This run uses the ASAP7 PDK with modified .lib files. The gates' delay, capacitance and power values were changed, so the results differ from those of the original ASAP7. The other PDK files (.lef, .gds, wire RC) are unchanged.

===== src/rtl/fft_sdf_stage.sv =====
// Radix-2 single-delay-feedback butterfly stage with optional trivial +/-j rotation,
// per-stage round-half-up scaling or saturation, and a sticky overflow flag.
module fft_sdf_stage #(
    parameter int FFT_STG     = 7,
    parameter int REAL_WIDTH  = 18,
    parameter int IMGN_WIDTH  = 18,
    parameter int TOTAL_STAGE = 11,
    parameter int ROT_EN      = 0,
    parameter int ROT_BIT     = 0,
    localparam int CPLX_WIDTH = REAL_WIDTH + IMGN_WIDTH
) (
    input  logic                   iclk,
    input  logic                   rst_n,
    input  logic                   iclr,
    input  logic                   iinv,
    input  logic                   iscale,
    input  logic                   ien,
    input  logic [CPLX_WIDTH-1:0]  idata,
    input  logic [TOTAL_STAGE-1:0] iaddr,
    output logic                   oen,
    output logic [CPLX_WIDTH-1:0]  odata,
    output logic [TOTAL_STAGE-1:0] oaddr,
    output logic                   oovf
);
    localparam int DEPTH = 1 << (FFT_STG - 1);
    localparam int RW    = REAL_WIDTH;
    localparam int IW    = IMGN_WIDTH;

    // Returns {ovf, result}; v is a width+1 sum/difference.
    function automatic logic [RW:0] fit_re(input logic [RW:0] v, input logic scale);
        logic [RW:0] r;
        logic [RW:0] res;
        r = v + {{RW{1'b0}}, 1'b1};
        if (scale) res = {1'b0, r[RW:1]};
        else if (v[RW] != v[RW-1]) res = {1'b1, v[RW], {(RW-1){~v[RW]}}};
        else res = {1'b0, v[RW-1:0]};
        return res;
    endfunction

    function automatic logic [IW:0] fit_im(input logic [IW:0] v, input logic scale);
        logic [IW:0] r;
        logic [IW:0] res;
        r = v + {{IW{1'b0}}, 1'b1};
        if (scale) res = {1'b0, r[IW:1]};
        else if (v[IW] != v[IW-1]) res = {1'b1, v[IW], {(IW-1){~v[IW]}}};
        else res = {1'b0, v[IW-1:0]};
        return res;
    endfunction

    // Negation with saturation of the most negative value; returns {ovf, result}.
    function automatic logic [RW:0] neg_re(input logic [RW-1:0] a);
        logic [RW:0] res;
        if (a == {1'b1, {(RW-1){1'b0}}}) res = {1'b1, 1'b0, {(RW-1){1'b1}}};
        else res = {1'b0, ~a + {{(RW-1){1'b0}}, 1'b1}};
        return res;
    endfunction

    function automatic logic [IW:0] neg_im(input logic [IW-1:0] a);
        logic [IW:0] res;
        if (a == {1'b1, {(IW-1){1'b0}}}) res = {1'b1, 1'b0, {(IW-1){1'b1}}};
        else res = {1'b0, ~a + {{(IW-1){1'b0}}, 1'b1}};
        return res;
    endfunction

    logic [CPLX_WIDTH-1:0]  dly_r [DEPTH];
    logic [CPLX_WIDTH-1:0]  d_s, din_s, dout_s;
    logic [RW-1:0]          d_re_s, x_re_s, b_as_re_s;
    logic [IW-1:0]          d_im_s, x_im_s, a_as_im_s;
    logic [RW:0]            sum_re_s, dif_re_s, fs_re_s, fd_re_s, nb_s;
    logic [IW:0]            sum_im_s, dif_im_s, fs_im_s, fd_im_s, na_s;
    logic [TOTAL_STAGE-1:0] oaddr_s;
    logic [FFT_STG-1:0]     local_s, ord_s, cnt_r;
    logic                   phase_s, rot_sel_s, ovf_s, accept_s;
    logic                   start_s, track_s, hit_s, started_r, primed_r;

    assign d_s       = dly_r[DEPTH-1];
    assign d_re_s    = d_s[CPLX_WIDTH-1:IW];
    assign d_im_s    = d_s[IW-1:0];
    assign x_re_s    = idata[CPLX_WIDTH-1:IW];
    assign x_im_s    = idata[IW-1:0];
    assign sum_re_s  = {d_re_s[RW-1], d_re_s} + {x_re_s[RW-1], x_re_s};
    assign dif_re_s  = {d_re_s[RW-1], d_re_s} - {x_re_s[RW-1], x_re_s};
    assign sum_im_s  = {d_im_s[IW-1], d_im_s} + {x_im_s[IW-1], x_im_s};
    assign dif_im_s  = {d_im_s[IW-1], d_im_s} - {x_im_s[IW-1], x_im_s};
    assign fs_re_s   = fit_re(sum_re_s, iscale);
    assign fd_re_s   = fit_re(dif_re_s, iscale);
    assign fs_im_s   = fit_im(sum_im_s, iscale);
    assign fd_im_s   = fit_im(dif_im_s, iscale);
    // Component swap for rotation sign-extends or truncates when widths differ.
    assign b_as_re_s = RW'($signed(d_im_s));
    assign a_as_im_s = IW'($signed(d_re_s));
    assign nb_s      = neg_re(b_as_re_s);
    assign na_s      = neg_im(a_as_im_s);

    assign phase_s   = iaddr[FFT_STG-1];
    assign oaddr_s   = iaddr - TOTAL_STAGE'(DEPTH);
    assign rot_sel_s = (ROT_EN != 0) && oaddr_s[ROT_BIT];
    assign accept_s  = ien & ~iclr;

    assign local_s   = iaddr[FFT_STG-1:0];
    assign start_s   = (local_s == {FFT_STG{1'b0}});
    assign track_s   = start_s | started_r;
    assign ord_s     = start_s ? {FFT_STG{1'b0}} : cnt_r;
    assign hit_s     = track_s && (ord_s == FFT_STG'(DEPTH - 1));

    // Butterfly datapath: select emitted value and delay-line input by phase.
    always_comb begin
        din_s  = idata;
        dout_s = d_s;
        ovf_s  = 1'b0;
        if (phase_s) begin
            dout_s = {fs_re_s[RW-1:0], fs_im_s[IW-1:0]};
            din_s  = {fd_re_s[RW-1:0], fd_im_s[IW-1:0]};
            ovf_s  = fs_re_s[RW] | fs_im_s[IW] | fd_re_s[RW] | fd_im_s[IW];
        end else if (rot_sel_s) begin
            if (iinv) begin
                dout_s = {nb_s[RW-1:0], a_as_im_s};
                ovf_s  = nb_s[RW];
            end else begin
                dout_s = {b_as_re_s, na_s[IW-1:0]};
                ovf_s  = na_s[IW];
            end
        end else begin
            dout_s = d_s;
            ovf_s  = 1'b0;
        end
    end

    // Feedback delay line; holds data only, so it is left unreset.
    always_ff @(posedge iclk) begin
        if (accept_s) begin
            dly_r[0] <= din_s;
            for (int i = 1; i < DEPTH; i++) begin
                dly_r[i] <= dly_r[i-1];
            end
        end
    end

    // Output registers, priming tracker and sticky overflow.
    always_ff @(posedge iclk or negedge rst_n) begin
        if (!rst_n) begin
            oen       <= 1'b0;
            odata     <= {CPLX_WIDTH{1'b0}};
            oaddr     <= {TOTAL_STAGE{1'b0}};
            oovf      <= 1'b0;
            primed_r  <= 1'b0;
            started_r <= 1'b0;
            cnt_r     <= {FFT_STG{1'b0}};
        end else if (iclr) begin
            oen       <= 1'b0;
            oovf      <= 1'b0;
            primed_r  <= 1'b0;
            started_r <= 1'b0;
            cnt_r     <= {FFT_STG{1'b0}};
        end else if (ien) begin
            oen   <= primed_r;
            odata <= dout_s;
            oaddr <= oaddr_s;
            // Unprimed outputs carry stale delay-line data, so they never raise the flag.
            if (primed_r && ovf_s) oovf <= 1'b1;
            if (track_s) begin
                started_r <= 1'b1;
                if (!primed_r) cnt_r <= ord_s + FFT_STG'(1);
                if (hit_s) primed_r <= 1'b1;
            end
        end else begin
            oen <= 1'b0;
        end
    end
endmodule

===== config.mk =====
export PLATFORM = asap7
export DESIGN_NAME = fft_sdf_stage
export DESIGN_NICKNAME = d
export VERILOG_FILES = /design/src/rtl/fft_sdf_stage.sv
export SDC_FILE = /design/constraint.sdc
export NUM_CORES = 2
export LEC_CHECK = 0
export BUFFER_PORTS_ARGS = -buffer_cell BUFx2_ASAP7_75t_R
export CAP_MARGIN = 20
export CORE_UTILIZATION = 63
export CORNER = TC
export CTS_CLUSTER_SIZE = 16
export DETAILED_ROUTE_END_ITERATION = 10
export GPL_TIMING_DRIVEN = 0
export PLACE_DENSITY = 0.82
export SLEW_MARGIN = 0
export SYNTH_ARGS = -nofsm -noshare
export SYNTH_HDL_FRONTEND = slang
export SYNTH_SLANG_ARGS = --single-unit
export TC_NLDM_LIB_FILES = /design/modified/asap7sc7p5t_AO_RVT_TT_nldm_211120.lib /design/modified/asap7sc7p5t_INVBUF_RVT_TT_nldm_220122.lib /design/modified/asap7sc7p5t_OA_RVT_TT_nldm_211120.lib /design/modified/asap7sc7p5t_SIMPLE_RVT_TT_nldm_211120.lib /design/modified/asap7sc7p5t_SEQ_RVT_TT_nldm_220123.lib
export TNS_END_PERCENT = 1

===== constraint.sdc =====
# times in ps, capacitances in fF
create_clock -name iclk -period 600 [get_ports iclk]
set_input_delay 30 -clock iclk [delete_from_list [all_inputs] [get_ports iclk]]
set_output_delay 30 -clock iclk [all_outputs]
set_load 1 [all_outputs]

===== asap7_excerpts/config.mk =====
# Some lines of asap7/config.mk
# The design's config.mk overrides what is set with ?=.
export DONT_USE_CELLS          = *x1p*_ASAP7* *xp*_ASAP7*
export DONT_USE_CELLS          += SDF* ICG*
export IO_PLACER_H             ?= M4
export IO_PLACER_V             ?= M5
export PLACE_DENSITY ?= 0.60
export MIN_ROUTING_LAYER       ?= M2
export MIN_CLK_ROUTING_LAYER   ?= M4
export MAX_ROUTING_LAYER       ?= M7

===== asap7_excerpts/tech.lef =====
# Some lines of asap7/lef/asap7_tech_1x_201209.lef
LAYER M2
  TYPE ROUTING ;
  DIRECTION HORIZONTAL ;
  WIDTH 0.018 ;
  PITCH 0.045 0.036 ;
END M2
LAYER M3
  TYPE ROUTING ;
  DIRECTION VERTICAL ;
  PITCH 0.036 ;
  WIDTH 0.018 ;
END M3
LAYER M4
  TYPE ROUTING ;
  DIRECTION HORIZONTAL ;
  PITCH 0.048 ;
  WIDTH 0.024 ;
END M4
LAYER M5
  TYPE ROUTING ;
  DIRECTION VERTICAL ;
  PITCH 0.048 ;
  WIDTH 0.024 ;
END M5
LAYER M6
  TYPE ROUTING ;
  DIRECTION HORIZONTAL ;
  PITCH 0.064 ;
  WIDTH 0.032 ;
END M6
LAYER M7
  TYPE ROUTING ;
  DIRECTION VERTICAL ;
  PITCH 0.064 ;
  WIDTH 0.032 ;
  TYPE ROUTING ;
  DIRECTION VERTICAL ;
END M7
# Some lines of asap7/lef/asap7sc7p5t_28_R_1x_220121a.lef
SITE asap7sc7p5t
  CLASS CORE ;
  SIZE 0.054 BY 0.270 ;
END asap7sc7p5t

===== asap7_excerpts/setRC.tcl =====
# Some lines of asap7/setRC.tcl
# Resistance in kohm and capacitance in fF, per um of wire. Final timing uses extracted values instead.
set_layer_rc -layer M2 -resistance 4.62311E-02 -capacitance 1.84542E-01
set_layer_rc -layer M3 -resistance 3.63251E-02 -capacitance 1.53955E-01
set_layer_rc -layer M4 -resistance 2.03083E-02 -capacitance 1.89434E-01
set_layer_rc -layer M5 -resistance 1.93005E-02 -capacitance 1.71593E-01
set_layer_rc -layer M6 -resistance 1.18619E-02 -capacitance 1.76146E-01
set_layer_rc -layer M7 -resistance 1.25311E-02 -capacitance 1.47030E-01
set_wire_rc -signal -resistance 3.23151E-02 -capacitance 1.73323E-01
set_wire_rc -clock -resistance 5.13971E-02 -capacitance 1.44549E-01

===== asap7_excerpts/modified/cells.lib =====
/* modified .lib: these are not the original PDK's values */
/* An excerpt, not the whole library; the values are the modified ones that the flow read. Cells:
   for some kinds of gate, the type with the most instances after synthesis. It also covers part of
   the worst setup path after synthesis. Some of that path's arcs have their delay table, with only
   the index points near the path's slews and loads. Where several tables fit an arc's edges, the
   slowest sets its delay; tables that set no delay on this path are left out. Further tables are
   examples, with their first few index points only. All files have the units and conditions of the
   first. Other cells, attributes and tables are omitted. */
/* /design/modified/asap7sc7p5t_AO_RVT_TT_nldm_211120.lib (modified) */
library (asap7sc7p5t_AO_RVT_TT_nldm_211120) {
  delay_model : table_lookup;
  capacitive_load_unit (1,ff);
  leakage_power_unit : "1pW";
  time_unit : "1ps";
  voltage_unit : "1V";
  input_threshold_pct_fall : 50;
  input_threshold_pct_rise : 50;
  nom_voltage : 0.7;
  output_threshold_pct_fall : 50;
  output_threshold_pct_rise : 50;
  slew_lower_threshold_pct_fall : 10;
  slew_lower_threshold_pct_rise : 10;
  slew_upper_threshold_pct_fall : 90;
  slew_upper_threshold_pct_rise : 90;
  lu_table_template (delay_template_7x7_x1) {
    variable_1 : input_net_transition;
    variable_2 : total_output_net_capacitance;
  }
  power_lut_template (power_template_7x7_x1) {
    variable_1 : input_transition_time;
    variable_2 : total_output_net_capacitance;
  }
  cell (AO21x1_ASAP7_75t_R) {
    area : 0.08748;
    pin (Y) {
      direction : output;
      function : "(A1 * A2) + (B)";
      timing () {
        related_pin : "B";
        timing_sense : positive_unate;
        timing_type : combinational;
        when : "(!A1 * A2)";
        cell_fall (delay_template_7x7_x1) {
          index_1 ("10, 20, 40");
          index_2 ("0.72, 1.44");
          values ( \
            "13.6762, 15.5681", \
            "15.2628, 17.1421", \
            "17.9439, 19.8866" \
          );
        }
      }
    }
    pin (A1) {
      direction : input;
      capacitance : 0.494862;
      rise_capacitance : 0.494862;
      fall_capacitance : 0.487256;
    }
    pin (A2) {
      direction : input;
      capacitance : 0.507318;
      rise_capacitance : 0.507318;
      fall_capacitance : 0.506953;
    }
    pin (B) {
      direction : input;
      capacitance : 0.507956;
      rise_capacitance : 0.502414;
      fall_capacitance : 0.507956;
    }
  }
  cell (AOI21x1_ASAP7_75t_R) {
    area : 0.11664;
    leakage_power () {
      value : 271.692;
    }
    pin (Y) {
      direction : output;
      function : "(!A1 * !B) + (!A2 * !B)";
      internal_power () {
        related_pin : "B";
        when : "(!A1 * !A2)";
        rise_power (power_template_7x7_x1) {
          index_1 ("5, 10, 20");
          index_2 ("0.36, 0.72");
          values ( \
            "0.157267, 0.159714", \
            "0.153705, 0.156749", \
            "0.153543, 0.153505" \
          );
        }
      }
    }
    pin (A1) {
      direction : input;
      capacitance : 0.990143;
      rise_capacitance : 0.977959;
      fall_capacitance : 0.990143;
    }
    pin (A2) {
      direction : input;
      capacitance : 0.857327;
      rise_capacitance : 0.857327;
      fall_capacitance : 0.856594;
    }
    pin (B) {
      direction : input;
      capacitance : 1.00959;
      rise_capacitance : 1.00959;
      fall_capacitance : 1.00784;
    }
  }
}
/* /design/modified/asap7sc7p5t_INVBUF_RVT_TT_nldm_220122.lib (modified) */
library (asap7sc7p5t_INVBUF_RVT_TT_nldm_211120) {
  lu_table_template (delay_template_7x7_x1) {
    variable_1 : input_net_transition;
    variable_2 : total_output_net_capacitance;
  }
  cell (BUFx2_ASAP7_75t_R) {
    area : 0.0729;
    leakage_power () {
      value : 144.612;
    }
    pin (Y) {
      direction : output;
      function : "A";
      timing () {
        related_pin : "A";
        timing_sense : positive_unate;
        timing_type : combinational;
        cell_rise (delay_template_7x7_x1) {
          index_1 ("10, 20, 40");
          index_2 ("2.88, 5.76");
          values ( \
            "17.5564, 22.4209", \
            "20.1569, 24.9127", \
            "24.5216, 29.3271" \
          );
        }
      }
    }
    pin (A) {
      direction : input;
      capacitance : 0.411395;
      rise_capacitance : 0.411395;
      fall_capacitance : 0.411357;
    }
  }
  cell (INVx1_ASAP7_75t_R) {
    area : 0.04374;
    leakage_power () {
      value : 108.968;
    }
    pin (Y) {
      direction : output;
      function : "!A";
      timing () {
        related_pin : "A";
        timing_sense : negative_unate;
        timing_type : combinational;
        cell_rise (delay_template_7x7_x1) {
          index_1 ("5, 10, 20");
          index_2 ("1.44, 2.88, 5.76");
          values ( \
            "6.2984, 9.96832, 17.2644", \
            "7.43418, 11.0803, 18.3923", \
            "9.7719, 13.5453, 20.7728" \
          );
        }
      }
    }
    pin (A) {
      direction : input;
      capacitance : 0.489743;
      rise_capacitance : 0.489743;
      fall_capacitance : 0.489521;
    }
  }
}
/* /design/modified/asap7sc7p5t_OA_RVT_TT_nldm_211120.lib (modified) */
library (asap7sc7p5t_OA_RVT_TT_nldm_211120) {
  lu_table_template (delay_template_7x7_x1) {
    variable_1 : input_net_transition;
    variable_2 : total_output_net_capacitance;
  }
  cell (OA211x2_ASAP7_75t_R) {
    area : 0.11664;
    pin (Y) {
      direction : output;
      function : "(A1 * B * C) + (A2 * B * C)";
      timing () {
        related_pin : "B";
        timing_sense : positive_unate;
        timing_type : combinational;
        when : "(A1 * A2 * C)";
        cell_fall (delay_template_7x7_x1) {
          index_1 ("5, 10, 20");
          index_2 ("1.44, 2.88, 5.76");
          values ( \
            "34.7391, 38.7081, 45.0719", \
            "36.467, 40.4693, 46.7956", \
            "39.7344, 43.7174, 50.0866" \
          );
        }
      }
    }
    pin (A1) {
      direction : input;
      capacitance : 0.492973;
      rise_capacitance : 0.487954;
      fall_capacitance : 0.492973;
    }
    pin (A2) {
      direction : input;
      capacitance : 0.522077;
      rise_capacitance : 0.521818;
      fall_capacitance : 0.522077;
    }
    pin (B) {
      direction : input;
      capacitance : 0.39775;
      rise_capacitance : 0.39775;
      fall_capacitance : 0.391424;
    }
    pin (C) {
      direction : input;
      capacitance : 0.408499;
      rise_capacitance : 0.408499;
      fall_capacitance : 0.399815;
    }
  }
  cell (OA21x2_ASAP7_75t_R) {
    area : 0.10206;
    leakage_power () {
      value : 208.052;
    }
    pin (Y) {
      direction : output;
      function : "(A1 * B) + (A2 * B)";
    }
    pin (A1) {
      direction : input;
      capacitance : 0.560231;
      rise_capacitance : 0.552616;
      fall_capacitance : 0.560231;
    }
    pin (A2) {
      direction : input;
      capacitance : 0.59074;
      rise_capacitance : 0.589763;
      fall_capacitance : 0.59074;
    }
    pin (B) {
      direction : input;
      capacitance : 0.578381;
      rise_capacitance : 0.578381;
      fall_capacitance : 0.570762;
    }
  }
}
/* /design/modified/asap7sc7p5t_SIMPLE_RVT_TT_nldm_211120.lib (modified) */
library (asap7sc7p5t_SIMPLE_RVT_TT_nldm_211120) {
  lu_table_template (delay_template_7x7_x1) {
    variable_1 : input_net_transition;
    variable_2 : total_output_net_capacitance;
  }
  power_lut_template (power_template_7x7_x1) {
    variable_1 : input_transition_time;
    variable_2 : total_output_net_capacitance;
  }
  cell (AND2x2_ASAP7_75t_R) {
    area : 0.08748;
    pin (Y) {
      direction : output;
      function : "(A * B)";
      timing () {
        related_pin : "B";
        timing_sense : positive_unate;
        timing_type : combinational;
        cell_fall (delay_template_7x7_x1) {
          index_1 ("10, 20");
          index_2 ("1.44, 2.88, 5.76");
          values ( \
            "19.249, 22.1428, 27.0672", \
            "22.6664, 25.5414, 30.4794" \
          );
        }
      }
    }
    pin (A) {
      direction : input;
      capacitance : 0.367328;
      rise_capacitance : 0.367328;
      fall_capacitance : 0.357278;
    }
    pin (B) {
      direction : input;
      capacitance : 0.400005;
      rise_capacitance : 0.399779;
      fall_capacitance : 0.400005;
    }
  }
  cell (AND3x1_ASAP7_75t_R) {
    area : 0.08748;
    leakage_power () {
      value : 139.049;
    }
    pin (Y) {
      direction : output;
      function : "(A * B * C)";
      internal_power () {
        related_pin : "C";
        rise_power (power_template_7x7_x1) {
          index_1 ("5, 10, 20");
          index_2 ("0.72, 1.44");
          values ( \
            "0.0586514, 0.0612098", \
            "0.0567227, 0.0591639", \
            "0.0538793, 0.0560942" \
          );
        }
      }
    }
    pin (A) {
      direction : input;
      capacitance : 0.448214;
      rise_capacitance : 0.447718;
      fall_capacitance : 0.448214;
    }
    pin (B) {
      direction : input;
      capacitance : 0.420291;
      rise_capacitance : 0.420291;
      fall_capacitance : 0.411237;
    }
    pin (C) {
      direction : input;
      capacitance : 0.41974;
      rise_capacitance : 0.41974;
      fall_capacitance : 0.409851;
    }
  }
  cell (MAJx2_ASAP7_75t_R) {
    area : 0.13122;
    leakage_power () {
      value : 251.7;
    }
    pin (Y) {
      direction : output;
      function : "(A * B) + (A * C) + (B * C)";
      timing () {
        related_pin : "C";
        timing_sense : positive_unate;
        timing_type : combinational;
        when : "(!A * B)";
        cell_fall (delay_template_7x7_x1) {
          index_1 ("10, 20");
          index_2 ("1.44, 2.88, 5.76");
          values ( \
            "29.5892, 33.2516, 39.281", \
            "32.5543, 36.2176, 42.2464" \
          );
        }
      }
    }
    pin (A) {
      direction : input;
      capacitance : 0.591642;
      rise_capacitance : 0.591281;
      fall_capacitance : 0.591642;
    }
    pin (B) {
      direction : input;
      capacitance : 1.11643;
      rise_capacitance : 1.10758;
      fall_capacitance : 1.11643;
    }
    pin (C) {
      direction : input;
      capacitance : 0.94942;
      rise_capacitance : 0.94942;
      fall_capacitance : 0.948596;
    }
  }
  cell (NAND2x1_ASAP7_75t_R) {
    area : 0.08748;
    leakage_power () {
      value : 135.029;
    }
    pin (Y) {
      direction : output;
      function : "(!A) + (!B)";
      timing () {
        related_pin : "A";
        timing_sense : negative_unate;
        timing_type : combinational;
        cell_rise (delay_template_7x7_x1) {
          index_1 ("5, 10, 20");
          index_2 ("0.72, 1.44");
          values ( \
            "8.40545, 10.8065", \
            "9.79493, 12.2747", \
            "12.7581, 15.1911" \
          );
        }
      }
    }
    pin (A) {
      direction : input;
      capacitance : 1.109;
      rise_capacitance : 1.109;
      fall_capacitance : 1.06845;
    }
    pin (B) {
      direction : input;
      capacitance : 1.10917;
      rise_capacitance : 1.1075;
      fall_capacitance : 1.10917;
    }
  }
  cell (NOR2x1_ASAP7_75t_R) {
    area : 0.08748;
    leakage_power () {
      value : 109.144;
    }
    pin (Y) {
      direction : output;
      function : "(!A * !B)";
      timing () {
        related_pin : "A";
        timing_sense : negative_unate;
        timing_type : combinational;
        cell_fall (delay_template_7x7_x1) {
          index_1 ("20, 40");
          index_2 ("0.72, 1.44, 2.88");
          values ( \
            "13.7976, 16.5911, 21.5102", \
            "18.2903, 22.2098, 28.3457" \
          );
        }
      }
    }
    pin (A) {
      direction : input;
      capacitance : 1.0314;
      rise_capacitance : 0.992655;
      fall_capacitance : 1.0314;
    }
    pin (B) {
      direction : input;
      capacitance : 1.0477;
      rise_capacitance : 1.0477;
      fall_capacitance : 1.04515;
    }
  }
  cell (OR2x2_ASAP7_75t_R) {
    area : 0.08748;
    leakage_power () {
      value : 328.907;
    }
    pin (Y) {
      direction : output;
      function : "(A) + (B)";
    }
    pin (A) {
      direction : input;
      capacitance : 0.53712;
      rise_capacitance : 0.525185;
      fall_capacitance : 0.53712;
    }
    pin (B) {
      direction : input;
      capacitance : 0.55201;
      rise_capacitance : 0.55201;
      fall_capacitance : 0.550733;
    }
  }
  cell (OR3x1_ASAP7_75t_R) {
    area : 0.08748;
    pin (Y) {
      direction : output;
      function : "(A) + (B) + (C)";
      timing () {
        related_pin : "C";
        timing_sense : positive_unate;
        timing_type : combinational;
        cell_fall (delay_template_7x7_x1) {
          index_1 ("5, 10");
          index_2 ("0.72, 1.44");
          values ( \
            "17.056, 19.2368", \
            "17.7351, 19.9292" \
          );
        }
      }
    }
    pin (A) {
      direction : input;
      capacitance : 0.627;
      rise_capacitance : 0.627;
      fall_capacitance : 0.624777;
    }
    pin (B) {
      direction : input;
      capacitance : 0.586246;
      rise_capacitance : 0.574248;
      fall_capacitance : 0.586246;
    }
    pin (C) {
      direction : input;
      capacitance : 0.586549;
      rise_capacitance : 0.573431;
      fall_capacitance : 0.586549;
    }
  }
  cell (TIEHIx1_ASAP7_75t_R) {
    area : 0.04374;
    leakage_power () {
      value : 1.3854;
    }
    pin (H) {
      direction : output;
      function : "1";
    }
  }
  cell (XNOR2x2_ASAP7_75t_R) {
    area : 0.16038;
    leakage_power () {
      value : 428.132;
    }
    pin (Y) {
      direction : output;
      function : "(A * B) + (!A * !B)";
      timing () {
        related_pin : "A";
        timing_sense : negative_unate;
        timing_type : combinational;
        when : "!B";
        cell_fall (delay_template_7x7_x1) {
          index_1 ("10, 20, 40");
          index_2 ("2.88, 5.76, 11.52");
          values ( \
            "28.1262, 32.3901, 39.7768", \
            "30.3515, 34.6196, 42.0119", \
            "33.711, 37.9845, 45.3666" \
          );
        }
      }
    }
    pin (A) {
      direction : input;
      capacitance : 1.05047;
      rise_capacitance : 1.04586;
      fall_capacitance : 1.05047;
    }
    pin (B) {
      direction : input;
      capacitance : 1.01558;
      rise_capacitance : 1.01558;
      fall_capacitance : 0.902632;
    }
  }
}
/* /design/modified/asap7sc7p5t_SEQ_RVT_TT_nldm_220123.lib (modified) */
library (asap7sc7p5t_SEQ_RVT_TT_nldm_220123) {
  lu_table_template (delay_template_7x7) {
    variable_1 : input_net_transition;
    variable_2 : total_output_net_capacitance;
  }
  power_lut_template (passive_power_template_7x1) {
    variable_1 : input_transition_time;
  }
  cell (DFFHQNx1_ASAP7_75t_R) {
    area : 0.2916;
    leakage_power () {
      value : 333.119;
    }
    pin (QN) {
      direction : output;
      function : "IQN";
      timing () {
        related_pin : "CLK";
        timing_sense : non_unate;
        timing_type : rising_edge;
        cell_rise (delay_template_7x7) {
          index_1 ("5, 10, 20");
          index_2 ("0.72, 1.44");
          values ( \
            "46.4167, 51.2409", \
            "48.1252, 52.9548", \
            "51.3509, 56.1819" \
          );
        }
      }
    }
    pin (CLK) {
      direction : input;
      capacitance : 0.512715;
      rise_capacitance : 0.512424;
      fall_capacitance : 0.512715;
      internal_power () {
        when : "(!D * !QN)";
        fall_power (passive_power_template_7x1) {
          index_1 ("5, 10");
          values ( \
            "0.476285, 0.473436" \
          );
        }
      }
    }
    pin (D) {
      direction : input;
      capacitance : 0.603528;
      rise_capacitance : 0.603528;
      fall_capacitance : 0.600162;
    }
    ff (IQN,IQNN) {
      clocked_on : "CLK";
      next_state : "!D";
    }
  }
}

# results with the modified .lib
Yosys cells after proc, flatten, opt, wreduce, memory -nomap -nowiden
Memory sizes are Yosys's and may differ from the RTL's.
Index checks and enable logic that the tools add are counted.
{ "totals": {"ff_bits": 58, "ramBits": 2304, "memories": 1, "input_bits": 53} }
{ "memory_table": {"columns": ["memory", "depth", "width", "rd", "rd_clocked_by_memory_dff", "write_ports", "line", "text"], "rows": [
  ["dly_r", 64, 36, 64, 0, 64, "65", "logic [CPLX_WIDTH-1:0] dly_r [DEPTH];"]
]} }
{ "classes": {"bitwise": 10, "n_reduce_logical": 12, "muxes": 30, "addsub": 10, "n_eq_ne": 6} }
{ "op_table": {"columns": ["cell", "count"], "rows": [
  ["19-bit 2-to-1 mux", 8],
  ["19-bit by 1-bit adder with 19-bit output, second input constant", 4],
  ["36-bit 2-to-1 mux", 2],
  ["18-bit by 18-bit adder with 19-bit output", 2],
  ["18-bit by 18-bit subtractor with 19-bit output", 2],
  ["7-bit 2-to-1 mux", 5],
  ["1-bit 2-to-1 mux", 15],
  ["11-bit by 7-bit subtractor with 11-bit output, second input constant", 1],
  ["2-bit nonzero test", 4],
  ["7-bit by 1-bit adder with 7-bit output, second input constant", 1],
  ["7-bit by 6-bit == test with 1-bit output, second input constant", 1],
  ["7-bit logical NOT", 1],
  ["2-bit AND reduction", 3],
  ["3-bit AND reduction", 2],
  ["1-bit inverter", 5],
  ["1-bit != test", 4],
  ["1-bit OR", 4],
  ["1-bit logical AND", 2],
  ["2-bit != test, second input constant", 1],
  ["1-bit bitwise AND", 1]
]} }

Longest topological paths before layout
An unclocked memory read counts as a cell.
{ "depth": {"ltp_word": 13, "depth_mapped": 20, "ltp_nobuf": 17} }

Worst setup path before layout
No wires, ideal clock.
{ "synth_path": {"path_kind": "reg2reg", "from": "memory dly_r[31][63] (netlist name)", "to": "memory dly_r[0][23] (netlist name)", "setup_ps": 4.9, "arrival_ps": 510.0, "required_time_ps": 595.1, "stages_incl_launch_ff": 20, "path_buffers": 3, "setup_slack_ps": 85.2, "period_less_slack_ps": 514.8, "path_cell_list": "DFFHQNx1 BUFx2 XNOR2x2 OR2x2 OR4x1 OA211x2 AND2x2 MAJx2 MAJx2 MAJx2 MAJx2 INVx1 FAx1 BUFx2 NOR2x1 BUFx2 OA21x2 OR3x1 OA211x2 AO21x1"} }
{ "synth_lines": {"columns": ["item", "line"], "rows": [
  ["start: declaration", "65"]
]} }

Cells and area after synthesis, for the excerpt's cell types
{ "synth_cells_by_type": {"columns": ["cell_type", "count", "total_area_um2"], "rows": [
  ["DFFHQNx1", 2304, 671.846],
  ["AND3x1", 2271, 198.667],
  ["AOI21x1", 2241, 261.390],
  ["BUFx2", 861, 62.767],
  ["INVx1", 165, 7.217],
  ["NAND2x1", 124, 10.848],
  ["OA21x2", 119, 12.145],
  ["AO21x1", 119, 10.410],
  ["XNOR2x2", 84, 13.472],
  ["OR2x2", 71, 6.211],
  ["OA211x2", 68, 7.932],
  ["AND2x2", 60, 5.249],
  ["OR3x1", 56, 4.899],
  ["MAJx2", 38, 4.986],
  ["NOR2x1", 31, 2.712],
  ["TIEHIx1", 1, 0.044],
  ["other types (34)", 401, 71.719],
  ["all cells", 9014, 1352.514]
]} }

Cell delays on the worst setup path before layout
No wires, ideal clock.
{ "synth_path_start": {"path_kind": "reg2reg", "launch_clk_at_ps": 0.0} }
{ "synth_arcs": {"columns": ["cell_type", "pins", "edges", "input_transition_ps", "load_cap_fF", "cell_delay_ps"], "rows": [
  ["DFFHQNx1", "CLK to QN", "rise to rise", 0.0, 0.41, 42.6],
  ["BUFx2", "A to Y", "rise to rise", 14.8, 4.38, 21.3],
  ["XNOR2x2", "A to Y", "rise to fall", 18.2, 7.80, 36.8],
  ["OR2x2", "B to Y", "fall to fall", 23.6, 2.90, 19.4],
  ["OR4x1", "B to Y", "fall to fall", 9.9, 0.39, 20.4],
  ["OA211x2", "B to Y", "fall to fall", 7.2, 1.55, 35.8],
  ["AND2x2", "B to Y", "fall to fall", 15.8, 1.94, 22.2],
  ["MAJx2", "C to Y", "fall to fall", 10.8, 0.95, 28.6],
  ["MAJx2", "C to Y", "fall to fall", 11.0, 0.95, 28.6],
  ["MAJx2", "C to Y", "fall to fall", 11.0, 0.95, 28.6],
  ["MAJx2", "C to Y", "fall to fall", 11.0, 0.49, 27.5],
  ["INVx1", "A to Y", "fall to rise", 10.0, 1.48, 7.5],
  ["FAx1", "CI to SN", "rise to rise", 10.1, 0.41, 31.4],
  ["BUFx2", "A to Y", "rise to rise", 30.4, 5.57, 26.9],
  ["NOR2x1", "A to Y", "rise to fall", 22.4, 1.48, 17.4],
  ["BUFx2", "A to Y", "fall to fall", 18.4, 5.66, 24.7],
  ["OA21x2", "A2 to Y", "fall to fall", 18.5, 0.59, 25.5],
  ["OR3x1", "C to Y", "fall to fall", 8.4, 0.40, 16.5],
  ["OA211x2", "C to Y", "fall to fall", 6.0, 0.51, 34.4],
  ["AO21x1", "B to Y", "fall to fall", 12.3, 0.60, 13.7]
]} }
{ "synth_capture": {"arrival_ps": 510.0, "required_time_ps": 595.1, "setup_slack_ps": 85.2} }

# results with the modified .lib
==> key figures <==
Floorplan
  • Io pins: 102
  • Die Footprint: 2340 um2
  • Row Count: 171
  • Die height: 48.3 um
  • Die width: 48.3 um
  • Initial Utilization: 63.3%
  • Core box area: 2140 um2

STA
  • RSZ-0062 raised after global routing: false
  • Relative slew slack: 49.0%
  • Minimum clock period: 571 ps
  • Final period util: 95.2%
  • Tightest Pin Transition: 163 ps
  • Setup TNS: 0 ps
  • Max Clk Rate: 1.75 GHz
  • Hold Vio Cnt, Final: 0
  • Slew Viols, Final: 0
  • Final setup viols: 0
  • Clk_skew: 14.6 ps

Global routing
  • Remaining Overflow, GRT: 0
  • GR Util All Layers: 13.5%
  • First-pass GRT wire length: 41,200 um
  • Vias in the first global route: 77,500
  • Largest net degree at the start of global routing: 32

Logic synthesis
  • Synthesized instance count: 9,014
  • Distinct cell type count after synthesis: 50
  • Syn_area_per_cell: 0.150 um2
  • Synthesized cell area: 1350 um2
  • Async SR Flop Fraction: 2.46%
  • Synth Warn #: 1
  • Seq cells post-synth: 2,362
  • Sequential share of the synthesized area: 51.3%
  • Main synth FF type: DFFHQNx1

Final layout
  • Commonest cells after routing, fill and taps aside: DFFHQNx1, AND3x1, AOI21x1
  • Fill cells: 9,498
  • Non-Filler Instances: 9,888
  • Commonest non-fill, non-tap cell in the layout: DFFHQNx1
  • Synth-to-layout area growth: 8.00%
  • Finished Cell Area: 1460 um2
  • # nets final: 9,488
  • Antenna cells: 0
  • Fraction of layout cells with a size suffix above 1: 18.9%

Detailed routing
  • Vias per cell: 8.49
  • Final ANT Viol Nets: 0
  • Routed via count: 83,900
  • Wire length per cell: 2.71 um
  • M4 wire length: 2440 um
  • Initial DRT Pass Iterations: 8
  • Final WL: 26,800 um
  • # DRC: 0
  • M3 wire len: 14,100 um
  • Drt initial violations: 2,308
  • M2 Wirelength: 9660 um

Setup path
  • CP Capture Type: register
  • Worst-path fanout max: 10
  • R2r startpoint: dly_r[31][55]$_DFFE_PP_
  • Origin of the worst setup path: dly_r[31][55]$_DFFE_PP_
  • Worst EP arrival: 648 ps
  • Critical path class: register to register
  • Startpoint Class: register
  • Crit path required time: 678 ps

Power and ir drop
  • Lkg Pwr: 2150 nW
  • Peak supply drop: 3.53 mV
  • Pwr dens: 6040 nW/um2
  • Tot Pwr: 8.82 mW

Placement
  • Placed cell count: 9,571
  • Buffers on Ports: 72
  • Placed inst area: 1370 um2
  • Placer Congestion: 0.643
  • Post-DP HPWL: 20,100 um

Min path
  • Worst hold path type: primary input to asynchronous set/reset pin

CTS
  • CTS Buf Count: 166
  • CTS H-tree depth: 4
  • CTS tree: done
  • CTS sink cnt: 2,362
  • CTS Buffer Depth: 3
  • Clock Tree Root: BUFx16f
  • Worst-path clk slew: 13 ps
  • Worst-Skew Late Latency: 89 ps

Job
  • Max-cap violations: 0

Run status
  • Status: finished, final reports clean
==> area by class of cell <==
class / count / area [um2] / area share [%]
clock buffer: 180 / 74.6 / 5.11
multi-input combinational: 5606 / 586 / 40.2
sequential: 2362 / 694 / 47.5
inverter: 166 / 7.28 / 0.498
buffer: 879 / 64.9 / 4.44
timing repair buffer: 188 / 13.7 / 0.938
clock inverter: 21 / 4.94 / 0.338
tie: 58 / 2.54 / 0.174
tap: 428 / 12.5 / 0.854
==> routing by layer <==
layer	up-vias	global-route usage (%)	part of all wire [%]
M7	-	0.0591	0.049
M6	4	0.0922	0.078
M5	12	2.11	2.2
M4	563	2.91	9.1
M3	4274	29.4	53
M2	46800	30.9	36
M1	32300	-	-
==> where the power goes <==
part | leakage [nW] | internal [mW] | switching (mW)
logic | 1280 | 0.242 | 0.491
registers | 728 | 4.29 | 0.199
clock network | 138 | 1.95 | 1.65
==> per-stage QoR <==
stage                     util (%)  hold slack, ps  setup slack [ps]
after floorplan                  -            9.05              85.2
after global placement        64.2            44.3              50.4
after detailed placement      64.2            43.9              46.4
after CTS                     68.4        0.000319              33.0
after global routing          68.4            8.95              14.8
final                         68.4            15.4              29.1
==> cells by family (layout without fill, tap and decap cells) <==
group / count (synthesis) / count (layout) / share of synthesized area [%]
compound gates: 2727 / 2727 / 23.5
simple gates: 2689 / 2689 / 17.6
flops: 2362 / 2362 / 51.3
buf+inv: 1045 / 1434 / 5.33
xor+xnor: 144 / 144 / 1.72
fa+ha+maj: 46 / 46 / 0.489
other cells: 1 / 58 / 0.00323
==> timing repair <==
item / CTS / global route
hold buffers: 116 / 0
hold endpoints to repair: 115 / 0
setup buffers: 0 / 0
resized for setup: 0 / 0
==> worst max-delay path, cell delays in order (launching register included) <==
cell      delay [ps]
DFFHQNx1          74
OA211x2           57
AO211x2           17
OR3x1             25
AO21x1            20
AND2x2            24
MAJx2             29
MAJx2             30
MAJx2             30
MAJx2             28
INVx1              8
FAx1              33
BUFx2             30
NOR2x1            21
BUFx2             28
OA21x2            29
OR3x1             17
OA211x2           39
AO21x1            15
==> final timing paths <==
kind | depth (start not counted) | to | slack [ps]
worst max-delay path | 18 | dly_r[0][23]$_DFFE_PP_ | 29
worst min-delay path | 6 | oaddr[10]$_DFFE_PN0P_ | 15
worst max register to register | 18 | dly_r[0][23]$_DFFE_PP_ | 29
worst min register to register | 1 | dly_r[6][25]$_DFFE_PP_ | 45
max in group asynchronous | 6 | odata[32]$_DFFE_PN0P_ | 541
min in group iclk | 6 | dly_r[0][5]$_DFFE_PP_ | 18
==> cell usage after synthesis, types with 3 or more instances <==
master,count,area [um2]
XOR2x1,5,0.875
XNOR2x2,84,13.5
NOR2x1,31,2.71
AO211x2,6,1.40
DFFHQNx1,2304,672
AOI211x1,8,1.40
BUFx3,10,0.875
AO22x1,21,2.76
INVx1,165,7.22
OR2x2,71,6.21
BUFx6f,5,0.729
OA31x2,6,1.31
AO221x1,37,5.39
AO222x2,4,0.700
AO31x2,5,1.17
AND3x1,2271,199
BUFx2,861,62.8
OA22x2,6,0.875
DFFASRHQNx1,58,22.0
OA21x2,119,12.1
AND5x1,4,0.467
OR4x1,31,3.16
AOI22x1,7,1.02
MAJx2,38,4.99
XNOR2x1,5,0.875
AO32x1,18,2.10
NOR3x1,6,0.962
NAND3x1,7,1.12
AOI21x1,2241,261
XOR2x2,50,8.02
NAND2x1,124,10.8
AOI221x1,3,0.612
OAI22x1,8,1.17
OA211x2,68,7.93
OAI21x1,47,5.48
AND2x2,60,5.25
AND5x2,6,1.75
AND4x1,12,1.22
AO21x1,119,10.4
OR5x1,8,0.933
FAx1,8,1.63
OR3x1,56,4.90
==> flip-flops by register name (all words and copies together), names as in the netlist <==
name and flops:
oovf 1, started_r 1, cnt_r 7, dly_r 2304
primed_r 1, oen 1, odata 36, oaddr 11
Note: power is estimated with default switching activity, not from simulation.
